### src/rtl/refresh_scheduler.sv
// ---------------------------------------------------------------------------
// refresh_scheduler
//
// Decides when a DRAM controller owes AUTO REFRESH commands. It runs an
// initialisation burst of INIT_REFRESHES refreshes first. After that it keeps
// a periodic interval counter, and each expiry adds one refresh to a
// pending count. The command sequencer pays refreshes back through ref_ack.
//
// Parameters
//   SIZE           width of the interval counter and refresh_period
//   INIT_REFRESHES refreshes owed by the initialisation burst (1..8)
//   URGENT_THRESH  pending level at or above which ref_urgent is raised (1..8)
//
// Ports
//   clk            rising-edge clock
//   rst            asynchronous active-high reset
//   enable         starts the scheduler from IDLE; pauses the counter in RUN
//   refresh_period interval in clk cycles, 0 disables periodic refresh
//   ref_ack        one refresh issued; only counted while ref_req is high
//   ref_req        at least one refresh is owed
//   ref_urgent     pending_count >= URGENT_THRESH
//   pending_count  number of owed refreshes, 0..8
//   init_done      initialisation burst complete
//   overflow       sticky: a periodic tick was lost at pending_count = 8
// ---------------------------------------------------------------------------
module refresh_scheduler #(
  parameter int SIZE           = 16,
  parameter int INIT_REFRESHES = 2,
  parameter int URGENT_THRESH  = 6
) (
  input  logic            clk,
  input  logic            rst,
  input  logic            enable,
  input  logic [SIZE-1:0] refresh_period,
  input  logic            ref_ack,
  output logic            ref_req,
  output logic            ref_urgent,
  output logic [3:0]      pending_count,
  output logic            init_done,
  output logic            overflow
);

  typedef enum logic [1:0] {
    IDLE = 2'd0,
    INIT = 2'd1,
    RUN  = 2'd2
  } state_t;

  localparam logic [3:0]      INIT_VAL    = 4'(INIT_REFRESHES);
  localparam logic [3:0]      URGENT_VAL  = 4'(URGENT_THRESH);
  localparam logic [3:0]      PENDING_MAX = 4'd8;
  localparam logic [SIZE-1:0] ONE         = SIZE'(1);

  state_t          state;
  logic [SIZE-1:0] count;

  logic            ack_ok;
  logic            tick;
  logic            tick_lost;
  logic [3:0]      pend_next;

  // An ack is only meaningful while something is owed, so a stray ack at
  // zero can never underflow the count.
  assign ack_ok = ref_ack && (pending_count != 4'd0);

  // The ">=" compare (not "==") makes a period that is lowered below the
  // current count expire on the next cycle instead of wrapping the counter.
  always_comb begin
    tick = 1'b0;
    if (state == RUN && enable && refresh_period != '0 &&
        count >= refresh_period - ONE) begin
      tick = 1'b1;
    end
  end

  // Next pending level. In RUN, a tick and an accepted ack in the same cycle
  // cancel each other out. A tick that arrives at the ceiling is dropped and
  // flagged.
  always_comb begin
    pend_next = pending_count;
    tick_lost = 1'b0;
    unique case (state)
      IDLE: pend_next = enable ? INIT_VAL : 4'd0;
      INIT: begin
        if (ack_ok) begin
          pend_next = pending_count - 4'd1;
        end
      end
      RUN: begin
        if (tick && !ack_ok) begin
          if (pending_count == PENDING_MAX) begin
            tick_lost = 1'b1;
          end else begin
            pend_next = pending_count + 4'd1;
          end
        end else if (ack_ok && !tick) begin
          pend_next = pending_count - 4'd1;
        end
      end
      default: pend_next = 4'd0;
    endcase
  end

  // Main state register. ref_req and ref_urgent are registered from the
  // next pending level, so they always agree with pending_count and never
  // depend combinationally on the inputs.
  always_ff @(posedge clk or posedge rst) begin
    if (rst) begin
      state         <= IDLE;
      count         <= '0;
      pending_count <= 4'd0;
      ref_req       <= 1'b0;
      ref_urgent    <= 1'b0;
      init_done     <= 1'b0;
      overflow      <= 1'b0;
    end else begin
      pending_count <= pend_next;
      ref_req       <= (pend_next != 4'd0);
      ref_urgent    <= (pend_next >= URGENT_VAL);
      if (tick_lost) begin
        overflow <= 1'b1;
      end

      unique case (state)
        IDLE: begin
          count <= '0;
          if (enable) begin
            state <= INIT;
          end
        end
        INIT: begin
          count <= '0;
          if (ack_ok && pending_count == 4'd1) begin
            state     <= RUN;
            init_done <= 1'b1;
          end
        end
        RUN: begin
          // A zero period parks the counter at 0. A low enable freezes it
          // at its current value.
          if (refresh_period == '0) begin
            count <= '0;
          end else if (enable) begin
            count <= tick ? '0 : count + ONE;
          end
        end
        default: begin
          state <= IDLE;
          count <= '0;
        end
      endcase
    end
  end

endmodule

### config.mk
export PLATFORM = asap7
export DESIGN_NAME = refresh_scheduler
export DESIGN_NICKNAME = d
export VERILOG_FILES = /design/src/rtl/refresh_scheduler.sv
export SDC_FILE = /design/constraint.sdc
export NUM_CORES = 1
export LEC_CHECK = 0
export ABC_AREA = 0
export BUFFER_PORTS_ARGS = -buffer_cell BUFx4_ASAP7_75t_R
export CORE_ASPECT_RATIO = 1.1
export CORE_UTILIZATION = 40
export CORNER = TC
export CTS_CLUSTER_SIZE = 24
export DETAILED_ROUTE_END_ITERATION = 8
export GPL_ROUTABILITY_DRIVEN = 1
export SYNTH_ARGS = -nofsm -noshare
export SYNTH_HDL_FRONTEND = slang
export SYNTH_SLANG_ARGS = --single-unit
### constraint.sdc
# times in ps, capacitances in fF
create_clock -name clk -period 1090 [get_ports clk]
set_input_delay 109 -clock clk [delete_from_list [all_inputs] [get_ports clk]]
set_output_delay 109 -clock clk [all_outputs]
set_load 0.5 [all_outputs]
### asap7_excerpts/config.mk
# From asap7/config.mk (excerpt)
# The design's config.mk overrides what is set with ?=.
export DONT_USE_CELLS          = *x1p*_ASAP7* *xp*_ASAP7*
export DONT_USE_CELLS          += SDF* ICG*
export IO_PLACER_H             ?= M4
export IO_PLACER_V             ?= M5
export PLACE_DENSITY ?= 0.60
export MIN_ROUTING_LAYER       ?= M2
export MIN_CLK_ROUTING_LAYER   ?= M4
export MAX_ROUTING_LAYER       ?= M7
### asap7_excerpts/tech.lef
# From asap7/lef/asap7_tech_1x_201209.lef (excerpt)
LAYER M2
  TYPE ROUTING ;
  DIRECTION HORIZONTAL ;
  WIDTH 0.018 ;
  PITCH 0.045 0.036 ;
END M2
LAYER M3
  TYPE ROUTING ;
  DIRECTION VERTICAL ;
  PITCH 0.036 ;
  WIDTH 0.018 ;
END M3
LAYER M4
  TYPE ROUTING ;
  DIRECTION HORIZONTAL ;
  PITCH 0.048 ;
  WIDTH 0.024 ;
END M4
LAYER M5
  TYPE ROUTING ;
  DIRECTION VERTICAL ;
  PITCH 0.048 ;
  WIDTH 0.024 ;
END M5
LAYER M6
  TYPE ROUTING ;
  DIRECTION HORIZONTAL ;
  PITCH 0.064 ;
  WIDTH 0.032 ;
END M6
LAYER M7
  TYPE ROUTING ;
  DIRECTION VERTICAL ;
  PITCH 0.064 ;
  WIDTH 0.032 ;
  TYPE ROUTING ;
  DIRECTION VERTICAL ;
END M7
# From asap7/lef/asap7sc7p5t_28_R_1x_220121a.lef (excerpt)
SITE asap7sc7p5t
  CLASS CORE ;
  SIZE 0.054 BY 0.270 ;
END asap7sc7p5t
### asap7_excerpts/setRC.tcl
# From asap7/setRC.tcl (excerpt)
# kohm/um and fF/um, for estimates until the routed wires are extracted.
set_layer_rc -layer M2 -resistance 4.62311E-02 -capacitance 1.84542E-01
set_layer_rc -layer M3 -resistance 3.63251E-02 -capacitance 1.53955E-01
set_layer_rc -layer M4 -resistance 2.03083E-02 -capacitance 1.89434E-01
set_layer_rc -layer M5 -resistance 1.93005E-02 -capacitance 1.71593E-01
set_layer_rc -layer M6 -resistance 1.18619E-02 -capacitance 1.76146E-01
set_layer_rc -layer M7 -resistance 1.25311E-02 -capacitance 1.47030E-01
set_wire_rc -signal -resistance 3.23151E-02 -capacitance 1.73323E-01
set_wire_rc -clock -resistance 5.13971E-02 -capacitance 1.44549E-01
### asap7_excerpts/cells.lib
/* An excerpt, not the whole library; the values are those that the flow read. It holds, for a
   selection of cell families, the type with the most instances after synthesis. Some cells of the
   worst setup path after layout are included. Some of that path's arcs have their delay table, with
   only the index points near the path's slews and loads. Of an arc's conditions, only those that
   set its delay on the path are kept. All files have the units and conditions of the first. Other
   cells, attributes and tables are omitted. */
/* asap7/lib/NLDM/asap7sc7p5t_AO_RVT_TT_nldm_211120.lib.gz */
library (asap7sc7p5t_AO_RVT_TT_nldm_211120) {
  delay_model : table_lookup;
  capacitive_load_unit (1,ff);
  leakage_power_unit : "1pW";
  time_unit : "1ps";
  voltage_unit : "1V";
  nom_temperature : 25;
  nom_voltage : 0.7;
  operating_conditions (PVT_0P7V_25C) {
    process : 1;
    temperature : 25;
    voltage : 0.7;
  }
  lu_table_template (delay_template_7x7_x1) {
    variable_1 : input_net_transition;
    variable_2 : total_output_net_capacitance;
  }
  cell (AOI211x1_ASAP7_75t_R) {
    area : 0.17496;
    pin (Y) {
      direction : output;
      function : "(!A1 * !B * !C) + (!A2 * !B * !C)";
      timing () {
        related_pin : "C";
        timing_sense : negative_unate;
        timing_type : combinational;
        when : "(!A1 * A2 * !B)";
        cell_rise (delay_template_7x7_x1) {
          index_1 ("20, 40, 80");
          index_2 ("1.44, 2.88");
          values ( \
            "20.7176, 29.0592", \
            "26.1883, 35.379", \
            "33.3653, 45.5311" \
          );
        }
      }
    }
    pin (A1) {
      direction : input;
      capacitance : 0.821352;
    }
    pin (A2) {
      direction : input;
      capacitance : 0.905058;
    }
    pin (B) {
      direction : input;
      capacitance : 0.880672;
    }
    pin (C) {
      direction : input;
      capacitance : 0.96419;
    }
  }
}
/* asap7/lib/NLDM/asap7sc7p5t_INVBUF_RVT_TT_nldm_220122.lib.gz */
library (asap7sc7p5t_INVBUF_RVT_TT_nldm_211120) {
  lu_table_template (delay_template_7x7_x1) {
    variable_1 : input_net_transition;
    variable_2 : total_output_net_capacitance;
  }
  cell (BUFx4_ASAP7_75t_R) {
    area : 0.10206;
    pin (Y) {
      direction : output;
      function : "A";
      timing () {
        related_pin : "A";
        timing_sense : positive_unate;
        timing_type : combinational;
        cell_fall (delay_template_7x7_x1) {
          index_1 ("5, 10");
          index_2 ("2.88, 5.76");
          values ( \
            "26.2343, 29.8807", \
            "27.8941, 31.5193" \
          );
        }
      }
    }
    pin (A) {
      direction : input;
      capacitance : 0.538751;
    }
  }
  cell (INVx1_ASAP7_75t_R) {
    area : 0.04374;
    leakage_power () {
      value : 51.1588;
    }
    pin (Y) {
      direction : output;
      function : "!A";
    }
    pin (A) {
      direction : input;
      capacitance : 0.619928;
    }
  }
}
/* asap7/lib/NLDM/asap7sc7p5t_OA_RVT_TT_nldm_211120.lib.gz */
library (asap7sc7p5t_OA_RVT_TT_nldm_211120) {
  lu_table_template (delay_template_7x7_x1) {
    variable_1 : input_net_transition;
    variable_2 : total_output_net_capacitance;
  }
  cell (OAI21x1_ASAP7_75t_R) {
    area : 0.11664;
    pin (Y) {
      direction : output;
      function : "(!A1 * !A2) + (!B)";
      timing () {
        related_pin : "A2";
        timing_sense : negative_unate;
        timing_type : combinational;
        cell_fall (delay_template_7x7_x1) {
          index_1 ("40, 80");
          index_2 ("5.76, 11.52");
          values ( \
            "30.9006, 47.2554", \
            "38.6772, 56.7831" \
          );
        }
      }
    }
    pin (A1) {
      direction : input;
      capacitance : 1.1124;
    }
    pin (A2) {
      direction : input;
      capacitance : 0.952497;
    }
    pin (B) {
      direction : input;
      capacitance : 1.25069;
    }
  }
}
/* asap7/lib/NLDM/asap7sc7p5t_SEQ_RVT_TT_nldm_220123.lib */
library (asap7sc7p5t_SEQ_RVT_TT_nldm_220123) {
  cell (DFFASRHQNx1_ASAP7_75t_R) {
    area : 0.37908;
    leakage_power () {
      value : 288.555;
    }
    pin (QN) {
      direction : output;
      function : "IQN";
    }
    pin (CLK) {
      direction : input;
      capacitance : 0.462899;
    }
    pin (D) {
      direction : input;
      capacitance : 0.561679;
    }
    pin (RESETN) {
      direction : input;
      capacitance : 0.73979;
    }
    pin (SETN) {
      direction : input;
      capacitance : 1.07945;
    }
    ff (IQN,IQNN) {
      clear : "!SETN";
      clocked_on : "CLK";
      next_state : "!D";
      preset : "!RESETN";
    }
  }
}
/* asap7/lib/NLDM/asap7sc7p5t_SIMPLE_RVT_TT_nldm_211120.lib.gz */
library (asap7sc7p5t_SIMPLE_RVT_TT_nldm_211120) {
  lu_table_template (delay_template_7x7_x1) {
    variable_1 : input_net_transition;
    variable_2 : total_output_net_capacitance;
  }
  cell (AND3x1_ASAP7_75t_R) {
    area : 0.08748;
    leakage_power () {
      value : 100.76;
    }
    pin (Y) {
      direction : output;
      function : "(A * B * C)";
    }
    pin (A) {
      direction : input;
      capacitance : 0.589755;
    }
    pin (B) {
      direction : input;
      capacitance : 0.553015;
    }
    pin (C) {
      direction : input;
      capacitance : 0.55229;
    }
  }
  cell (OR3x1_ASAP7_75t_R) {
    area : 0.08748;
    pin (Y) {
      direction : output;
      function : "(A) + (B) + (C)";
      timing () {
        related_pin : "A";
        timing_sense : positive_unate;
        timing_type : combinational;
        cell_fall (delay_template_7x7_x1) {
          index_1 ("40, 80, 160");
          index_2 ("5.76, 11.52, 23.04");
          values ( \
            "55.0552, 74.2353, 111.694", \
            "63.8639, 83.2008, 120.714", \
            "75.8466, 95.5756, 133.269" \
          );
        }
      }
    }
    pin (A) {
      direction : input;
      capacitance : 0.591509;
    }
    pin (B) {
      direction : input;
      capacitance : 0.553062;
    }
    pin (C) {
      direction : input;
      capacitance : 0.553348;
    }
  }
  cell (OR4x1_ASAP7_75t_R) {
    area : 0.10206;
    pin (Y) {
      direction : output;
      function : "(A) + (B) + (C) + (D)";
      timing () {
        related_pin : "A";
        timing_sense : positive_unate;
        timing_type : combinational;
        cell_fall (delay_template_7x7_x1) {
          index_1 ("5, 10, 20");
          index_2 ("1.44, 2.88");
          values ( \
            "35.8419, 42.4204", \
            "36.6141, 43.2247", \
            "38.9533, 45.5377" \
          );
        }
      }
    }
    pin (A) {
      direction : input;
      capacitance : 0.596175;
    }
    pin (B) {
      direction : input;
      capacitance : 0.551855;
    }
    pin (C) {
      direction : input;
      capacitance : 0.547777;
    }
    pin (D) {
      direction : input;
      capacitance : 0.567232;
    }
  }
  cell (OR5x1_ASAP7_75t_R) {
    area : 0.11664;
    pin (Y) {
      direction : output;
      function : "(A) + (B) + (C) + (D) + (E)";
      timing () {
        related_pin : "E";
        timing_sense : positive_unate;
        timing_type : combinational;
        cell_fall (delay_template_7x7_x1) {
          index_1 ("40, 80, 160");
          index_2 ("1.44, 2.88");
          values ( \
            "56.1852, 63.4548", \
            "61.1164, 68.4875", \
            "67.5539, 75.1443" \
          );
        }
      }
    }
    pin (A) {
      direction : input;
      capacitance : 0.516661;
    }
    pin (B) {
      direction : input;
      capacitance : 0.469667;
    }
    pin (C) {
      direction : input;
      capacitance : 0.468006;
    }
    pin (D) {
      direction : input;
      capacitance : 0.468636;
    }
    pin (E) {
      direction : input;
      capacitance : 0.505944;
    }
  }
  cell (XNOR2x1_ASAP7_75t_R) {
    area : 0.17496;
    pin (Y) {
      direction : output;
      function : "(A * B) + (!A * !B)";
      timing () {
        related_pin : "B";
        timing_sense : positive_unate;
        timing_type : combinational;
        when : "A";
        cell_fall (delay_template_7x7_x1) {
          index_1 ("20, 40, 80");
          index_2 ("0.72, 1.44");
          values ( \
            "22.696, 25.1206", \
            "28.4958, 30.9651", \
            "36.5114, 39.0664" \
          );
        }
      }
    }
    pin (A) {
      direction : input;
      capacitance : 1.51956;
    }
    pin (B) {
      direction : input;
      capacitance : 1.51635;
    }
  }
}
==> Use of the excerpt's cells after synthesis <==
{ "synth_cells_by_type": {"columns": ["lib_cell", "n", "area_um2"], "rows": [
  ["DFFASRHQNx1", 26, 9.856],
  ["INVx1", 26, 1.137],
  ["AND3x1", 23, 2.012],
  ["OR3x1", 22, 1.925],
  ["OAI21x1", 15, 1.750],
  ["OR4x1", 11, 1.123],
  ["OR5x1", 4, 0.467],
  ["AOI211x1", 2, 0.350],
  ["XNOR2x1", 1, 0.175],
  ["other types (29)", 136, 14.842],
  ["total", 266, 33.636]
]} }

==> Worst setup path after layout, arc by arc <==
With extracted wires. A load is pins plus wire; the timer also models wire resistance, so a delay can differ from the table's value at that load.
{ "layout_launch": {"path_kind": "in2reg", "port_arrival_ps": 109.0} }
{ "layout_arcs": {"columns": ["lib_cell", "pins", "edges", "input_wire_delay_ps", "input_slew_ps", "load_cap_fF", "cell_delay_ps"], "rows": [
  ["BUFx4", "A to Y", "fall to fall", 0.0, 0.2, 5.55, 27.8],
  ["OR4x2", "C to Y", "fall to fall", 0.5, 17.9, 13.11, 72.8],
  ["OR3x1", "A to Y", "fall to fall", 3.6, 61.8, 9.05, 70.2],
  ["OR4x1", "B to Y", "fall to fall", 0.9, 71.3, 0.54, 46.8],
  ["OA211x2", "C to Y", "fall to fall", 0.1, 13.6, 1.46, 39.9],
  ["OR4x1", "A to Y", "fall to fall", 0.1, 15.4, 2.17, 41.1],
  ["AOI211x1", "C to Y", "fall to rise", 0.2, 24.8, 2.81, 30.1],
  ["OAI21x1", "A2 to Y", "rise to fall", 0.3, 46.7, 8.38, 39.4],
  ["OR5x1", "E to Y", "fall to fall", 0.9, 61.6, 1.54, 59.4],
  ["XNOR2x1", "B to Y", "fall to fall", 0.1, 23.0, 0.64, 23.3],
  ["AO33x2", "B2 to Y", "fall to fall", 0.1, 13.1, 2.09, 43.3],
  ["OR4x1", "D to Y", "fall to fall", 0.3, 17.9, 0.64, 38.7]
]} }
{ "layout_path_end": {"arrival_time_ps": 648.6, "required_ps": 1138.0, "setup_slack_ps": 489.4} }

==> metrics.md <==
| Metric | Value |
|---|---|
| Commonest non-fill, non-tap cells in the layout | `27 x BUFx4, 26 x INVx1, 26 x DFFASRHQNx1, 26 x TIEHIx1, 23 x AND3x1` |
| Ratio of final minimum period to clock period | `0.551` |
| Core Region | `82.2 um^2` |
| Post-CTS Hold Buffers | `0` |
| Worst-margin pin slew | `231 ps` |
| Sum of overflow across all layers after global routing | `0` |
| Fraction of the mapped netlist area in compound gates | `0.237` |
| Wire length of the first global-routing pass | `1040 um` |
| WL final | `620 um` |
| Leading cell type in the layout, fill and taps excluded | `BUFx4` |
| Max Fclk | `1670 MHz` |
| Floorplan row count | `35` |
| Share of post-route cells with drive strength above 1 | `0.339` |
| Number of remaining DRC errors | `0` |
| End point of the worst hold path | `overflow` |
| Number of warnings issued by yosys | `1` |
| Placer's final routability congestion estimate | `0.582` |
| Number of port buffers | `27` |
| Number of buffers created by CTS | `3` |
| Post-synthesis area per instance | `0.126 um^2` |
| Final cell utilization of the core | `0.470` |
| Setup repair bufs after CTS | `0` |
| Critical path required time | `1138 ps` |
| Capture instance of the worst register-to-register path | `ref_req` |
| DRT antenna net count | `0` |
| Min-delay worst type | `flop to flop` |
| Average via count per standard cell | `6.66` |
| Largest net degree at the start of global routing | `27` |
| Later-pin clock latency in the skew report | `50 ps` |
| Worst-path fanout max | `15` |
| Initial DRT Pass Iterations | `4` |
| Hold wc startpoint | `overflow` |
| Largest family of logic cells by synthesized area | `simple AND/OR/NAND/NOR gates` |
| Number of slew-limit violations in the final report | `0` |
| Post-synthesis instance area | `33.6 um^2` |
| Most frequent cell on the critical path | `OR4x1` |
| Static leakage power | `29.4 nW` |
| Detailed placer's ending HPWL | `477 um` |
| Clock period minus worst slack | `601 ps` |
| Final antenna diode count | `0` |
| Part of the Yosys area used for sequential elements | `0.293` |
| Number of design-rule violations left by the first detailed-router iteration | `90` |
| Number of setup violations in the final report | `0` |
| Maxcap violations | `0` |
| Number of clock sinks | `26` |
| Total via count after detailed routing | `2,510` |
| I/O pin count | `28` |
| Final instance area | `38.7 um^2` |
| Vertical die dimension | `11.6 um` |
| Element type at the critical path start | `input port` |
| Count of instances resized after the clock tree is built | `0` |
| RSZ-0062 raised after global routing | `false` |
| Fin. Hold Viols | `0` |
| Area grow syn2layout | `14.9%` |
| CP max stage delay | `73 ps` |
| Parity-gate share of the synthesized area counting xor and xnor cells | `0.0672` |
| Arrival time at the worst endpoint | `649 ps` |
| Worst slew slack as a fraction of its limit | `0.279` |
| Fin Setup TNS | `0 ps` |
| Number of global-route vias before repair | `2,292` |
| Number of library cell types mapped by synthesis | `38` |
| Area enclosed by the die boundary | `125 um^2` |
| Largest voltage drop on the vdd net | `0.000714 V` |
| Largest clock skew in the final design | `4.64 ps` |
| Share of synthesized cell area in and, or, nand and nor gates | `0.322` |
| Worst-path cell chain | `BUFx4 -> OR4x2 -> OR3x1 -> OR4x1 -> OA211x2 -> OR4x1 -> AOI211x1 -> OAI21x1 -> OR5x1 -> XNOR2x1 -> AO33x2 -> OR4x1` |
| DP Area | `38.3 um^2` |
| Clock-pin slew on the worst setup and hold paths | `43 ps` |
| Fraction of the mapped netlist area in adder cells | `0.00780` |
| Result of the run | `finished clean` |
| Overall track demand over capacity in global routing | `0.0616` |
| Max clock buf depth | `2` |
| Initial Util | `0.409` |
| Flops & latches, synth | `26` |
| Final nets | `328` |
| Number of levels the H-tree was split into | `1` |
| Number of stages on the worst hold path | `1` |
| CP Capture Type | `flop` |
| Class of the most critical setup path | `input port to flop` |
| Slowest-stage cell, CP | `OR4x2` |
| Power per standard cell area | `2060 nW/um^2` |
| WL/cell | `1.64 um` |
| Reg2Reg Depth | `10` |
| Syn Inst Count | `266` |
| Clock Tree Root | `BUFx2` |
| Clock tree from TritonCTS | `done` |
| Setup slack of the worst register-to-register path | `613 ps` |
| Die extent in x | `10.7 um` |
| Worst R2R Start | `count[8]` |
## state kept, by name, indices dropped and copies added (netlist names)
signal	count
pending_count	4
ref_urgent	1
state	2
count	16
ref_req	1
overflow	1
init_done	1
## Yosys cell counts
master,n,area share
AND2x2,11,0.029
AND3x1,23,0.060
AND4x1,2,0.0061
AND5x1,1,0.0035
AO21x1,12,0.031
AO221x1,1,0.0043
AO31x2,1,0.0069
AO32x1,2,0.0069
AO33x2,2,0.0087
AOI211x1,2,0.010
AOI21x1,2,0.0069
BUFx2,11,0.024
BUFx3,1,0.0026
BUFx4f,2,0.0069
BUFx6f,1,0.0043
DFFASRHQNx1,26,0.29
INVx1,26,0.034
MAJx2,2,0.0078
NAND2x1,10,0.026
NAND3x1,1,0.0048
NOR2x1,8,0.021
NOR3x1,7,0.033
OA211x2,6,0.021
OA21x2,20,0.061
OA22x2,2,0.0087
OA31x2,1,0.0065
OA33x2,2,0.0087
OAI21x1,15,0.052
OAI22x1,1,0.0043
OR2x2,12,0.031
OR3x1,22,0.057
OR4x1,11,0.033
OR4x2,1,0.0035
OR5x1,4,0.014
TIEHIx1,1,0.0013
XNOR2x1,1,0.0052
XNOR2x2,8,0.038
XOR2x2,5,0.024
## how the worst max path moves through the flow
| stage | startpoint | endpoint | slack, ps |
|---|---|---|---|
| floorplan | refresh_period[2] | ref_req | 514 |
| global placement | refresh_period[2] | ref_req | 443 |
| detailed placement | refresh_period[2] | ref_req | 437 |
| CTS | refresh_period[2] | ref_req | 496 |
| global route | refresh_period[2] | ref_req | 481 |
| finish | refresh_period[2] | ref_req | 489 |
## report_power, final
group	switching, mW	internal, mW	total, mW
combinational	0.0193	0.0182	0.0376
clock	0.00832	0.00594	0.0143
sequential	0.00438	0.0236	0.0280
## layer usage
layer | up-vias | wire length, um | global-route usage
M4 | 19 | 32 | 0.0119
M7 | - | 0 | 0
M6 | 0 | 0 | 0
M1 | 1008 | - | -
M5 | 0 | 17 | 0.0150
M3 | 91 | 313 | 0.125
M2 | 1392 | 256 | 0.148
## kinds of logic after synthesis
logic type | after synthesis
AOI/OAI and AO/OA | 69
xor gates and xnor gates | 14
adders and majority gates | 2
buffers and inverters | 41
DFF | 26
other | 1
and+or+nand+nor | 113
## critical path: cells and delay by family
kind	cells	cell delay, ps
and+or+nand+nor	6	329
AOI/OAI and AO/OA	4	153
buffers and inverters	1	28
xor gates and xnor gates	1	23
## area by class of cell
type / instances / area (um^2)
Sequential cell: 26 / 9.86
Multi-Input combinational cell: 198 / 21.3
Clock buffer: 4 / 0.394
Fill cell: 467 / 43.5
Inverter: 26 / 1.14
Tap cell: 70 / 2.04
Tie cell: 26 / 1.14
Timing Repair Buffer: 27 / 2.76
## through the flow
step	setup WS, ps	power [mW]	hold slack [ps]	cells
2_1_floorplan	514	0.0574	53.7	291
5_1_grt	481	0.0833	58.8	377
4_1_cts	496	0.0802	55.2	377
3_3_place_gp	443	0.0663	55.7	373
3_5_place_dp	437	0.0662	56.9	373
6_report	489	0.0798	54.6	377
Power figures use the tool's default switching activity.
